### src/rtl/password_controller.sv
// Keypad password controller: filters single-key presses, collects PW_LEN digits,
// checks them on Enter, and grants access or counts failures toward a timed lockout.
module password_controller #(
  parameter int                  PW_LEN      = 4,
  parameter logic [PW_LEN*4-1:0] PASSWORD    = 16'h1234,
  parameter int                  MAX_TRIES   = 3,
  parameter int                  OPEN_CYCLES = 8,
  parameter int                  LOCK_CYCLES = 20
) (
  input  logic        clk,
  input  logic        rst_n,
  input  logic [15:0] buttons,
  input  logic [3:0]  enc_digit,
  output logic        unlock,
  output logic        err,
  output logic        locked,
  output logic [2:0]  digit_cnt,
  output logic [2:0]  state
);

  localparam int EW = PW_LEN * 4;

  typedef enum logic [2:0] {
    IDLE     = 3'd0,
    ENTRY    = 3'd1,
    CHECK    = 3'd2,
    UNLOCKED = 3'd3,
    FAIL     = 3'd4,
    LOCKOUT  = 3'd5
  } state_t;

  state_t cur, nxt;

  logic [15:0]   buttons_q;
  logic [EW-1:0] entry;
  logic [3:0]    fail_cnt;
  logic [31:0]   timer;

  logic press, digit_ev, enter_ev, clear_ev;
  logic pass, lock_hit, timer_done;
  logic [3:0] fail_next;
  logic unlock_d, err_d, locked_d;

  // An event needs a fully released keypad on the previous cycle and one legal key now.
  assign press    = (buttons_q == 16'h0000) && (buttons[15:12] == 4'h0) && $onehot(buttons[11:0]);
  assign digit_ev = press && (|buttons[9:0]);
  assign enter_ev = press && buttons[10];
  assign clear_ev = press && buttons[11];

  assign pass       = (digit_cnt == 3'(PW_LEN)) && (entry == PASSWORD);
  assign fail_next  = fail_cnt + 4'd1;
  assign lock_hit   = (fail_next == 4'(MAX_TRIES));
  assign timer_done = (timer == 32'd0);

  assign state = cur;

  always_ff @(posedge clk or negedge rst_n) begin
    if (!rst_n) cur <= IDLE;
    else        cur <= nxt;
  end

  always_comb begin
    nxt = cur;
    case (cur)
      IDLE:     if (digit_ev) nxt = ENTRY;
      ENTRY: begin
        if (clear_ev)      nxt = IDLE;
        else if (enter_ev) nxt = CHECK;
      end
      CHECK:    nxt = pass ? UNLOCKED : (lock_hit ? LOCKOUT : FAIL);
      UNLOCKED: if (timer_done) nxt = IDLE;
      FAIL:     nxt = IDLE;
      LOCKOUT:  if (timer_done) nxt = IDLE;
      default:  nxt = IDLE;
    endcase
  end

  // Output values are decoded from the next state so the registered flags track state exactly.
  always_comb begin
    unlock_d = (nxt == UNLOCKED);
    err_d    = (nxt == FAIL);
    locked_d = (nxt == LOCKOUT);
  end

  always_ff @(posedge clk or negedge rst_n) begin
    if (!rst_n) begin
      buttons_q <= 16'hFFFF;
      entry     <= '0;
      digit_cnt <= 3'd0;
      fail_cnt  <= 4'd0;
      timer     <= 32'd0;
      unlock    <= 1'b0;
      err       <= 1'b0;
      locked    <= 1'b0;
    end else begin
      buttons_q <= buttons;
      unlock    <= unlock_d;
      err       <= err_d;
      locked    <= locked_d;

      case (cur)
        IDLE: begin
          if (digit_ev) begin
            entry     <= EW'(enc_digit);
            digit_cnt <= 3'd1;
          end
        end
        ENTRY: begin
          if (clear_ev) begin
            entry     <= '0;
            digit_cnt <= 3'd0;
          end else if (digit_ev && (digit_cnt < 3'(PW_LEN))) begin
            entry     <= (entry << 4) | EW'(enc_digit);
            digit_cnt <= digit_cnt + 3'd1;
          end
        end
        CHECK: begin
          entry     <= '0;
          digit_cnt <= 3'd0;
          fail_cnt  <= pass ? 4'd0 : fail_next;
        end
        UNLOCKED: begin
          if (!timer_done) timer <= timer - 32'd1;
        end
        LOCKOUT: begin
          if (!timer_done) timer <= timer - 32'd1;
          else             fail_cnt <= 4'd0;
        end
        default: ;
      endcase

      // The shared timer is loaded on the CHECK exit edge so each timed state lasts its full count.
      if (cur == CHECK && nxt == UNLOCKED) timer <= 32'(OPEN_CYCLES - 1);
      if (cur == CHECK && nxt == LOCKOUT)  timer <= 32'(LOCK_CYCLES - 1);
    end
  end

endmodule

### config.mk
export PLATFORM = ihp-sg13g2
export DESIGN_NAME = password_controller
export DESIGN_NICKNAME = d
export VERILOG_FILES = /design/src/rtl/password_controller.sv
export SDC_FILE = /design/constraint.sdc
export NUM_CORES = 1
export LEC_CHECK = 0
export ABC_CLOCK_PERIOD_IN_PS = 2800
export BUFFER_PORTS_ARGS = -buffer_cell sg13g2_buf_2
export CAP_MARGIN = 40
export CORE_AREA = 18 18 127 130
export DETAILED_ROUTE_END_ITERATION = 10
export DIE_AREA = 0 0 145 148
export PLACE_DENSITY = 0.81
export SLEW_MARGIN = 15
export SYNTH_ARGS = -nofsm -noshare
export SYNTH_HDL_FRONTEND = slang
export SYNTH_SLANG_ARGS = --single-unit
export TNS_END_PERCENT = 100
### constraint.sdc
create_clock -name clk -period 2.8 [get_ports clk]
set_input_delay 0.56 -clock clk [delete_from_list [all_inputs] [get_ports clk]]
set_output_delay 0.56 -clock clk [all_outputs]
set_load 0.05 [all_outputs]
[Yosys cells after proc, flatten, opt, wreduce, memory -nomap -nowiden]
Index checks and enable logic that the tools add are counted.
Operators by class
  $add $sub $neg: 14
  multiply operators: 0
  divide/modulo/power cells: 0
  magnitude comparators: 1
  equal/unequal tests: 15
  shift-type cells: 0
  mux-type cells: 22
  bitwise operators: 1
  reduce and logical (&&, ||, !) cells: 21
Operator list (count)
  32-bit 2-to-1 mux: 4
  16-bit 2-to-1 mux: 3
  16-bit one-hot mux with 3 select lines: 1
  32-bit logical NOT: 1
  32-bit by 1-bit subtractor with 32-bit output (second input constant): 1
  3-bit 2-to-1 mux: 8
  16-bit by 13-bit == test with 1-bit output (second input constant): 1
  16-bit logical NOT: 1
  16-bit by 4-bit bitwise OR with 16-bit output: 1
  1-bit by 1-bit adder with 2-bit output: 6
  3-bit == test (second input constant): 4
  3-bit one-hot mux with 4 select lines: 1
  10-bit OR reduction: 1
  2-bit by 2-bit adder with 3-bit output: 3
  3-bit by 2-bit == test with 1-bit output (second input constant): 3
  1-bit logical AND: 9
  3-bit one-hot mux with 3 select lines: 1
  4-bit 2-to-1 mux: 2
  4-bit one-hot mux with 2 select lines: 1
  3-bit nonzero test: 2
  3-bit by 3-bit adder with 4-bit output: 1
  4-bit by 1-bit adder with 4-bit output (second input constant): 1
  4-bit by 3-bit adder with 4-bit output: 1
  4-bit by 1-bit == test with 1-bit output (second input constant): 1
  other kinds (14): 16
Word-level totals
  register bits: 77
  latch bits: 0
  bits in writable memories: 0
  ROM bits: 0
  input bits: 22
  output and inout port bits: 9
  logic and storage cells: 83
  memories: 0

[Logic depth before layout (Yosys ltp)]
Gate-level depths: netlist of run 1.
  depth in word-level cells: 14
  depth in mapped cells: 10
  gate-level depth less buffers: 8

[Worst setup path before layout of run 1]
OpenSTA, ideal clock, no wires.
  path kind: in2reg
  start: in buttons[1]
  end: reg digit_cnt[2]
  setup time: 0.129 ns
  arrival: 1.733 ns
  data required time: 2.671 ns
  setup slack: 0.938 ns
  stages on the path: 8
  path buffers: 1
  cells stage by stage: xor2_1 -> xnor2_1 -> xnor2_1 -> mux2_1 -> a21oi_2 -> a21oi_2 -> buf_8 -> o21ai_1
Between the ends
  word-level cells in the longest chain between the ends: 10
  elaborated cells between the ends (all ways): 15
  classes of those cells: add/sub (4); eq/ne (3); mux (2); reduce/logical (6)
Ends and longest elaborated chain
  start: declaration: RTL line 12  | input logic [15:0] buttons,
  1-bit by 1-bit adder with 2-bit output (not written as such): RTL line 45  | assign press = (buttons_q == 16'h0000) && (buttons[15:12] == 4'h0) && $onehot(buttons[11:0]);
  2-bit by 2-bit adder with 3-bit output (not written as such): RTL line 45
  3-bit by 3-bit adder with 4-bit output (not written as such): RTL line 45
  4-bit by 3-bit adder with 4-bit output (not written as such): RTL line 45
  4-bit by 1-bit == test with 1-bit output: RTL line 45
  1-bit logical AND: RTL line 45
  1-bit logical AND: RTL line 46  | assign digit_ev = press && (|buttons[9:0]);
  1-bit logical AND: RTL line 112  | end else if (digit_ev && (digit_cnt < 3'(PW_LEN))) begin
  3-bit inequality test (no source line)
  3-bit AND reduction (no source line)
  end signal: assignment: RTL line 114  | digit_cnt <= digit_cnt + 3'd1;
  end: declaration: RTL line 17  | output logic [2:0] digit_cnt,
Several ways; a longest one is shown, not always the timed one.
A chain may end at the register's enable or synchronous reset.

[Worst setup path after layout of run 1]
  start: in buttons[0]
  end: reg entry[15]
Between the ends
  word-level cells in the longest chain between the ends: 10
  elaborated cells between the ends (all ways): 15
  classes of those cells: add/sub (4); eq/ne (3); mux (2); reduce/logical (6)
Ends and longest elaborated chain
  1-bit by 1-bit adder with 2-bit output (not written as such): RTL line 45
  2-bit by 2-bit adder with 3-bit output (not written as such): RTL line 45
  3-bit by 3-bit adder with 4-bit output (not written as such): RTL line 45
  4-bit by 3-bit adder with 4-bit output (not written as such): RTL line 45
  4-bit by 1-bit == test with 1-bit output: RTL line 45
  1-bit logical AND: RTL line 45
  1-bit logical AND: RTL line 46
  1-bit logical AND: RTL line 112
  3-bit inequality test (no source line)
  3-bit AND reduction (no source line)
  end signal: assignment: RTL line 104  | entry <= EW'(enc_digit);
  end signal: assignment: RTL line 113  | entry <= (entry << 4) | EW'(enc_digit);
  end: declaration: RTL line 35  | logic [EW-1:0] entry;
Several ways; a longest one is shown, not always the timed one.

==> impl_metrics.yaml, run 1 <==
placed_design:
  dpl_worst_slack_ps: 494
  routabilityCongestion: 0.465
  hpwl_um: 7800
  port_buffers: 30
yosys:
  synth_area_leaders: "dfrbpq_1 54%, o21ai_1 5.0%, nand2_1 4.3%"
  netlist_instances: 399
  synth_top_area_share_pct: 54.3
  avgSynthCellArea_um2: 17.4
  ys_top_cells_by_count: "77 x dfrbpq_1, 41 x nand2_1, 38 x o21ai_1"
  ys_seq_area_share_pct: 54.3
  ys_seq_elements: 77
  synth.net_count: 421
  synth_top_flop_cell: "dfrbpq_1"
  synth.largest_area_cell: "dfrbpq_1"
  yosysMostFrequentCell: "dfrbpq_1"
  yosysWarnings: 1
  synth_area_um2: 6950
  synth_cell_types: 33
cts:
  postCtsSetupRepairBufs: 0
  clockBufferDepth: 2
  cts_hold_buf: 0
  cts.sinks: 77
  root_buffer: "buf_4"
  clkTransAtPathRegs_ps: 30
  cts-buffers-inserted: 17
  cts-htree-levels: 4
  cts_tree: "built"
  cts.repair.resized: 0
  clock_latency_ps: 340
die:
  die_h_um: 148
  fp-row-count: 29
  ioPinCount: 31
  tap_cells: 0
  die_x_um: 145
  initial_core_util_pct: 58.5
  die_area_um2: 21500
  core_area_um2: 11900
worst_setup_path:
  max_stage_delay_ps: 260
  cp.depth: 11
  r2r_setup_slack_ps: 810
  reg2reg_to: "timer[28]"
  end_kind: "register"
  required_ps: 3000
  r2r_cells: 9
  path_class: "in2reg"
  worstPathCellList: "buf_2 > xor2_1 > xnor2_1 > xnor2_1 > mux2_1 > a21oi_2 > a21oi_2 > buf_1 > buf_1 > nand2_2 > o21ai_1"
  regToRegStartpoint: "timer[24]"
  critical_path.top_delay_family: "XOR/XNOR gates"
  arrival_ps: 2200
  cp_num_buf_inv: 3
  critPathLaunchType: "input port"
  cp_slowest_cell: "xnor2_1"
  cp_max_fo: 7
  cp-startpoint: "buttons[0]"
  endpoint: "entry[15]"
power:
  ir_worst_vdd_mv: 3.36
  cellLeakagePower_nw: 308
  power_density_nw_per_um2: 297
sta:
  fin_crit_sh_pct: 71.4
  slew_violations: 0
  tns_ps: 0
  worst_pin_slew_ps: 279
  clock.fmax_ghz: 0.500
  rsz0062_at_grt: "false"
  finalCriticalPeriod_ps: 2000
  fin_skew_ps: 6.91
  worst_slack_ps: 800
  setup_viol: 0
  finalHoldViolCount: 0
  slew_headroom_pct: 88.9
  drv_fanout: 1
global_routing:
  grt_first_pass_wirelength_um: 17100
  grt_pass1_vias: 2973
  track_usage_pct: 6.96
  grt-ovfl-total: 0
  antenna_found_initial: 0
  grt_max_degree: 17
outcome:
  violations: "fanout limit"
  status: "finished, violations left"
route:
  drtIter0Drc: 188
  route.metal4.wl_um: 222
  wl_per_cell_um: 22.3
  drt_wl_total_um: 10300
  final_antenna_net_count: 0
  wl_metal2_um: 5740
  drt_first_pass_iters: 4
  metal3_length_um: 4340
  drc: 0
  routed_via_density: 6.22
  vias: 2875
final_layout:
  syn_to_final_growth_pct: 9.92
  nNetsFinal: 483
  diodes: 0
  drive_gt1_share_pct: 14.3
  fillCellCount: 592
  postLayoutCoreUtil_pct: 64.3
hold_path:
  min-delay-start: "entry[12]"
  hold_class: "reg2reg"
flow_run:
  drv_cap: 0
[how the worst min path moves through the flow]
| stage | to | slack [ps] | cells after the start |
|---|---|---|---|
| floorplan | timer[31] | 260 | 1 |
| global route | entry[12] | 290 | 2 |
| CTS | entry[12] | 280 | 2 |
| global placement | timer[31] | 270 | 1 |
| detailed placement | timer[31] | 270 | 1 |
| finish | entry[12] | 280 | 2 |
[registers in the layout (all words and copies together) (netlist names)]
register / cells
timer: 32
buttons_q: 16
entry: 16
fail_cnt: 4
digit_cnt: 3
state: 3
err: 1
locked: 1
unlock: 1
[final cells by class]
type / count / area, µm² / area share, %
clock inverters: 3 / 16.3 / 0.214
repair buffers: 54 / 450 / 5.89
clock buffers: 17 / 392 / 5.13
flip-flops and latches: 77 / 3770 / 49.4
inverters: 25 / 136 / 1.78
multi-input cells: 286 / 2870 / 37.6
[worst reg2reg max path, stage delays in order, from the launching register on]
cell and delay, ps:
dfrbpq_1 210, or4_1 280, nor4_1 200, nand4_1 290, a22oi_1 290, or4_1 170, buf_1 160, or2_1 120
xor2_1 110, nor2_1 40
[cells in the final DEF (no fill, tap or decap), drive strengths merged, types with 4 or more instances in the layout]
cell type	synthesis	layout
nor3	12	12
and4	7	7
and3	4	4
xor2	13	13
nor4	16	16
or4	6	6
nor2b	10	10
and2	7	7
xnor2	18	18
nand3	11	11
a21oi	13	13
o21ai	38	38
nand4	5	5
nor2	31	31
a22oi	8	8
or2	12	12
nand2	52	52
inv	25	28
dfrbpq	77	77
or3	4	4
nand2b	10	10
buf	11	71
nand3b	5	5
[per-stage QoR]
stage	hold WS [ps]	instances	power, mW	instance area (µm²)
floorplan	259	399	1.54	6950
global placement	270	442	1.57	7230
detailed placement	272	442	1.57	7230
CTS	285	462	2.28	7640
global route	293	462	2.33	7640
finish	285	462	2.27	7640
[cell families (layout without fill, tap and decap cells)]
kind of cell / Yosys count / after routing / synth area share, %
compound gates: 62 / 62 / 8.71
xor+xnor: 31 / 31 / 6.47
buf+inv: 36 / 99 / 4.39
flops: 77 / 77 / 54.3
mux: 1 / 1 / 0.261
simple gates: 192 / 192 / 25.9
[power breakdown]
group / internal [mW] / switching, mW / total, mW
Clock: 0.433 / 0.274 / 0.708
Sequential: 1.49 / 0.00261 / 1.49
Combinational: 0.0259 / 0.0436 / 0.0695
[per-layer routing]
metal	share of wire, %	vias up	GRT usage [%]
Metal5	0	-	0
Metal1	-	1547	-
Metal4	2.2	0	0
Metal2	56	1278	18.6
Metal3	42	50	10.4
(Power assumes the default switching activity.)
==> run 2: changes to the inputs <==
- ABC_CLOCK_PERIOD_IN_PS: 2800 -> 1700
- CORE_AREA: 18 18 127 130 -> 18 18 134 137
- DIE_AREA: 0 0 145 148 -> 0 0 152 155
- PLACE_DENSITY: 0.81 -> 0.76
- clock period: 2.8 -> 1.7 ns (I/O delays scaled with it)
==> run 2 against run 1 <==
  * Die area rose by 9.8%
  * The flow still finishes with violations (fanout limit)
  * Cell area rose by 4.8%
  * Critical path depth fell by 2
  * Sequential cell count did not move
  * Largest power group unchanged
  * Highest routed layer unchanged
  * Sequential share of layout area fell by 2.3 points
  * Final cell count rose by 7.6%
  * Worst setup slack got worse by 760 ps
  * Combinational power rose by 87%
  * Wire length rose by 7.2%
  * Global-route usage fell by 0.28 points
==> impl_metrics.yaml, run 2 (synthesis gave the netlist of run 1 again) <==
outcome:
  status: "finished, violations left"
  violations: "fanout limit"
die:
  die_h_um: 155
  core_area_um2: 13600
  ioPinCount: 31
  die_x_um: 152
  tap_cells: 0
  initial_core_util_pct: 51.3
  fp-row-count: 31
  die_area_um2: 23600
global_routing:
  grt_max_degree: 17
  grt_pass1_vias: 3174
  track_usage_pct: 6.68
  grt_first_pass_wirelength_um: 18400
  grt-ovfl-total: 0
  antenna_found_initial: 0
cts:
  cts_hold_buf: 0
  clockBufferDepth: 2
  cts_tree: "built"
  root_buffer: "buf_4"
  clock_latency_ps: 330
  clkTransAtPathRegs_ps: 30
  cts.sinks: 77
  cts-buffers-inserted: 17
  cts-htree-levels: 4
sta:
  slew_violations: 0
  worst_slack_ps: 44.1
  drv_fanout: 1
  tns_ps: 0
  worst_pin_slew_ps: 256
  finalHoldViolCount: 0
  setup_viol: 0
  clock.fmax_ghz: 0.604
  fin_crit_sh_pct: 97.4
  fin_skew_ps: 5.85
  fin_hold_ws_ps: 128
  slew_headroom_pct: 89.8
  finalCriticalPeriod_ps: 1660
hold_path:
  min-delay-start: "buttons[13]"
  whs_path_depth: 2
  hold_path_end: "buttons_q[13]"
  hold_class: "in2reg"
worst_setup_path:
  reg2reg_to: "timer[25]"
  worstPathCellList: "or4_1 > nor3_2 > nand4_1 > a22oi_1 > or4_1 > buf_2 > o21ai_1 > nor2b_1 > nor2_1"
  cp_slowest_cell: "or4_1"
  arrival_ps: 1870
  end_kind: "register"
  r2r_setup_slack_ps: 40
  required_ps: 1910
  crit_top_cell: "or4_1"
  regToRegStartpoint: "timer[2]"
  critPathLaunchType: "register"
  r2r_cells: 9
  max_stage_delay_ps: 240
  cp_max_fo: 7
  path_class: "reg2reg"
final_layout:
  final_common_cell: "dfrbpq_1"
  top_register: "timer"
  drive_gt1_share_pct: 16.1
  nNetsFinal: 518
  largest_reg_flops: 32
  most-common-layout-cells: "77 x dfrbpq_1, 52 x buf_1, 41 x nand2_1"
  top_regs: "timer: 32 flops, buttons_q: 16 flops, entry: 16 flops"
  diodes: 0
  syn_to_final_growth_pct: 15.2
route:
  final_antenna_net_count: 0
  drc: 0
  drt_wl_total_um: 11000
  wl_per_cell_um: 22.2
  vias: 3057
  routed_via_density: 6.15
  drtIter0Drc: 126
  drt_first_pass_iters: 4
power:
  ir_worst_vdd_mv: 9.67
  cellLeakagePower_nw: 390
  power_density_nw_per_um2: 467
flow_run:
  drv_cap: 0
placed_design:
  routabilityCongestion: 0.480
  dpl_worst_slack_ps: -84.6
  port_buffers: 30
  hpwl_um: 8540
[run 2: cell count changes in the layout (fill, tap and decap cells not counted), sizes merged]
cell / delta
buf: +35
[run 2: area by class of cell]
cell class | instances | area (µm²)
fillers | 714 | 5550
flip-flops and latches | 77 | 3770
multi-input cells | 286 | 2960
repair buffers | 89 | 735
clock buffers | 17 | 392
inverters | 25 | 136
clock inverters | 3 | 16.3
[run 2: report_power, final]
part | total, mW | switching [mW] | internal, mW
clock network | 1.16 | 0.444 | 0.713
registers | 2.45 | 0.00432 | 2.45
logic | 0.130 | 0.0767 | 0.0536
[run 2: worst max-delay path by stage]
| stage | from | endpoint | slack (ps) | cells after the start |
|---|---|---|---|---|
| after global routing | timer[0] | timer[7] | -80 | 9 |
| after detailed placement | buttons[0] | err | -80 | 10 |
| after floorplan | buttons[1] | digit_cnt[2] | 60 | 8 |
| final | timer[2] | timer[25] | 40 | 9 |
| after global placement | buttons[5] | err | -80 | 10 |
| after CTS | entry[8] | timer[9] | 30 | 9 |
[run 2: what timing repair did]
action	in CTS	in global routing
resized for setup	0	10
setup endpoints to repair	0	16
setup buffers	0	5
[run 2: routing by layer]
metal / GRT usage (%) / vias up / wire length (µm)
Metal5: 0 / - / 0
Metal4: 0 / 0 / 276
Metal3: 10.6 / 50 / 4820
Metal2: 17.0 / 1380 / 5940
Metal1: - / 1627 / -
[run 2: through the flow]
stage | total power [mW] | instances | utilization, % | cell area (µm²)
floorplan | 2.53 | 399 | - | 6950
global placement | 2.60 | 472 | 55.2 | 7480
global route | 3.86 | 497 | 59.1 | 8010
detailed placement | 2.61 | 472 | 55.2 | 7480
CTS | 3.77 | 492 | 58.2 | 7890
finish | 3.74 | 497 | 59.1 | 8010
[run 2: critical path, delay by kind of cell (launching register included)]
kind | cells | cell delay, ps
compound gates | 2 | 260
buf+inv | 1 | 130
flops | 1 | 200
simple gates | 6 | 940
==> run 3: changes to the inputs <==
- CORE_AREA: 18 18 134 137 -> 30 30 146 149
- DIE_AREA: 0 0 152 155 -> 0 0 176 179
==> run 3 against run 2 <==
  * Sequential share of layout area shrank 0.51 points
  * The run still ends with fanout limit unresolved
  * Total power is essentially flat
  * Via count shrank 0.56%
  * Critical path depth shrank 1
  * Clock skew shrank 1.0 ps
  * Largest power group unchanged
  * Die area grew 34%
==> impl_metrics.yaml, run 3 (synthesis gave the netlist of run 1 again) <==
outcome:
  status: "finished, violations left"
  violations: "fanout limit"
final_layout:
  nNetsFinal: 526
  drive_gt1_share_pct: 16.6
  top_register: "timer"
  fillCellCount: 737
  multi_input_area_um2: 2920
  stdcell_area_um2: 8090
  final_common_cell: "dfrbpq_1"
  syn_to_final_growth_pct: 16.4
  ff_latch_area_um2: 3770
  top_regs: "timer: 32 flops, buttons_q: 16 flops, entry: 16 flops"
  postLayoutCoreUtil_pct: 59.7
  most-common-layout-cells: "77 x dfrbpq_1, 52 x buf_1, 41 x nand2_1"
  diodes: 0
  largest_reg_flops: 32
die:
  core_area_um2: 13600
  ioPinCount: 31
  fp-row-count: 31
  initial_core_util_pct: 51.3
  tap_cells: 0
  die_h_um: 179
  die_x_um: 176
  die_area_um2: 31500
hold_path:
  hold_class: "in2reg"
sta:
  finalHoldViolCount: 0
  fin_crit_sh_pct: 93.1
  setup_viol: 0
  worst_slack_ps: 118
  drv_fanout: 1
  rsz0062_at_grt: "true"
  fin_skew_ps: 4.83
  finalCriticalPeriod_ps: 1580
  slew_violations: 0
  slew_headroom_pct: 89.3
  fin_hold_ws_ps: 121
  clock.fmax_ghz: 0.632
  worst_pin_slew_ps: 269
route:
  final_antenna_net_count: 0
  vias: 3040
  drc: 0
  drt_wl_total_um: 11500
  wl_per_cell_um: 22.7
  drtIter0Drc: 165
  drt_first_pass_iters: 4
  routed_via_density: 6.02
global_routing:
  grt-ovfl-total: 0
  grt_first_pass_wirelength_um: 18700
  grt_pass1_vias: 3104
  antenna_found_initial: 0
  track_usage_pct: 5.13
  grt_max_degree: 17
worst_setup_path:
  critPathLaunchType: "register"
  cp_max_fo: 6
  end_kind: "register"
  arrival_ps: 1800
  path_class: "reg2reg"
  required_ps: 1920
cts:
  root_buffer: "buf_4"
  cts-htree-levels: 4
  cts_tree: "built"
  clock_latency_ps: 340
  cts.sinks: 77
  clockBufferDepth: 2
  clkTransAtPathRegs_ps: 30
  cts-buffers-inserted: 17
flow_run:
  drv_cap: 0
power:
  ir_worst_vdd_mv: 4.90
  cellLeakagePower_nw: 381
  power_density_nw_per_um2: 462
placed_design:
  routabilityCongestion: 0.491
  placed_area_um2: 7590
  port_buffers: 30
  dpl_worst_slack_ps: -99.8
  hpwl_um: 8910
==> run 3: cell count changes in the layout (fill, tap and decap cells not counted), sizes merged <==
cell and delta:
buf +8
==> run 3: layer usage <==
layer	track usage, %	wire [µm]	vias to the layer above
Metal1	-	-	1640
Metal2	13.9	6450	1342
Metal3	7.41	4670	58
Metal4	0.0577	340	0
Metal5	0	0	-
==> run 3: layout make-up <==
| type | count | share of cell area (%) |
|---|---|---|
| clock buffers | 17 | 4.84 |
| repair buffers | 97 | 10.6 |
| inverters | 25 | 1.68 |
| multi-input cells | 286 | 36.0 |
| clock inverters | 3 | 0.202 |
| flip-flops and latches | 77 | 46.6 |
==> run 3: critical path: stages, from the launching register on <==
cell      delay (ps)
dfrbpq_1         190
or4_1            220
nor4_1           120
a21o_1           180
a22oi_1          120
or4_1            280
buf_1            110
or4_1            160
and3_1            90
==> run 3: metrics by stage <==
stage	TNS [ps]	std cells	power, mW
global route	-60.4	505	3.84
floorplan	0	399	2.53
finish	0	505	3.74
detailed placement	-1060	478	2.60
CTS	0	498	3.77
global placement	-56.0	478	2.60
==> run 3: final timing paths <==
kind                        startpoint             to  slack, ps  cells past startpoint
setup / recovery              entry[0]      timer[31]        120                      8
hold / removal             buttons[13]  buttons_q[13]        120                      2
min in group asynchronous        rst_n      timer[18]        240                      1
hold reg to reg              entry[13]      entry[13]        290                      2
setup reg to reg              entry[0]      timer[31]        120                      8
max in group asynchronous        rst_n      timer[25]        970                      3
==> run 3: report_power, final <==
group          internal (mW)  total, mW  switching [mW]
clock network          0.714       1.16           0.447
logic                 0.0513      0.127          0.0758
registers               2.45       2.45         0.00401
total                   3.22       3.74           0.526
==> run 3: repair_timing <==
item,in CTS,in global routing
hold buffers,0,0
hold endpoints to repair,0,0
setup endpoints to repair,0,18
setup buffers,0,7
resized for setup,0,7
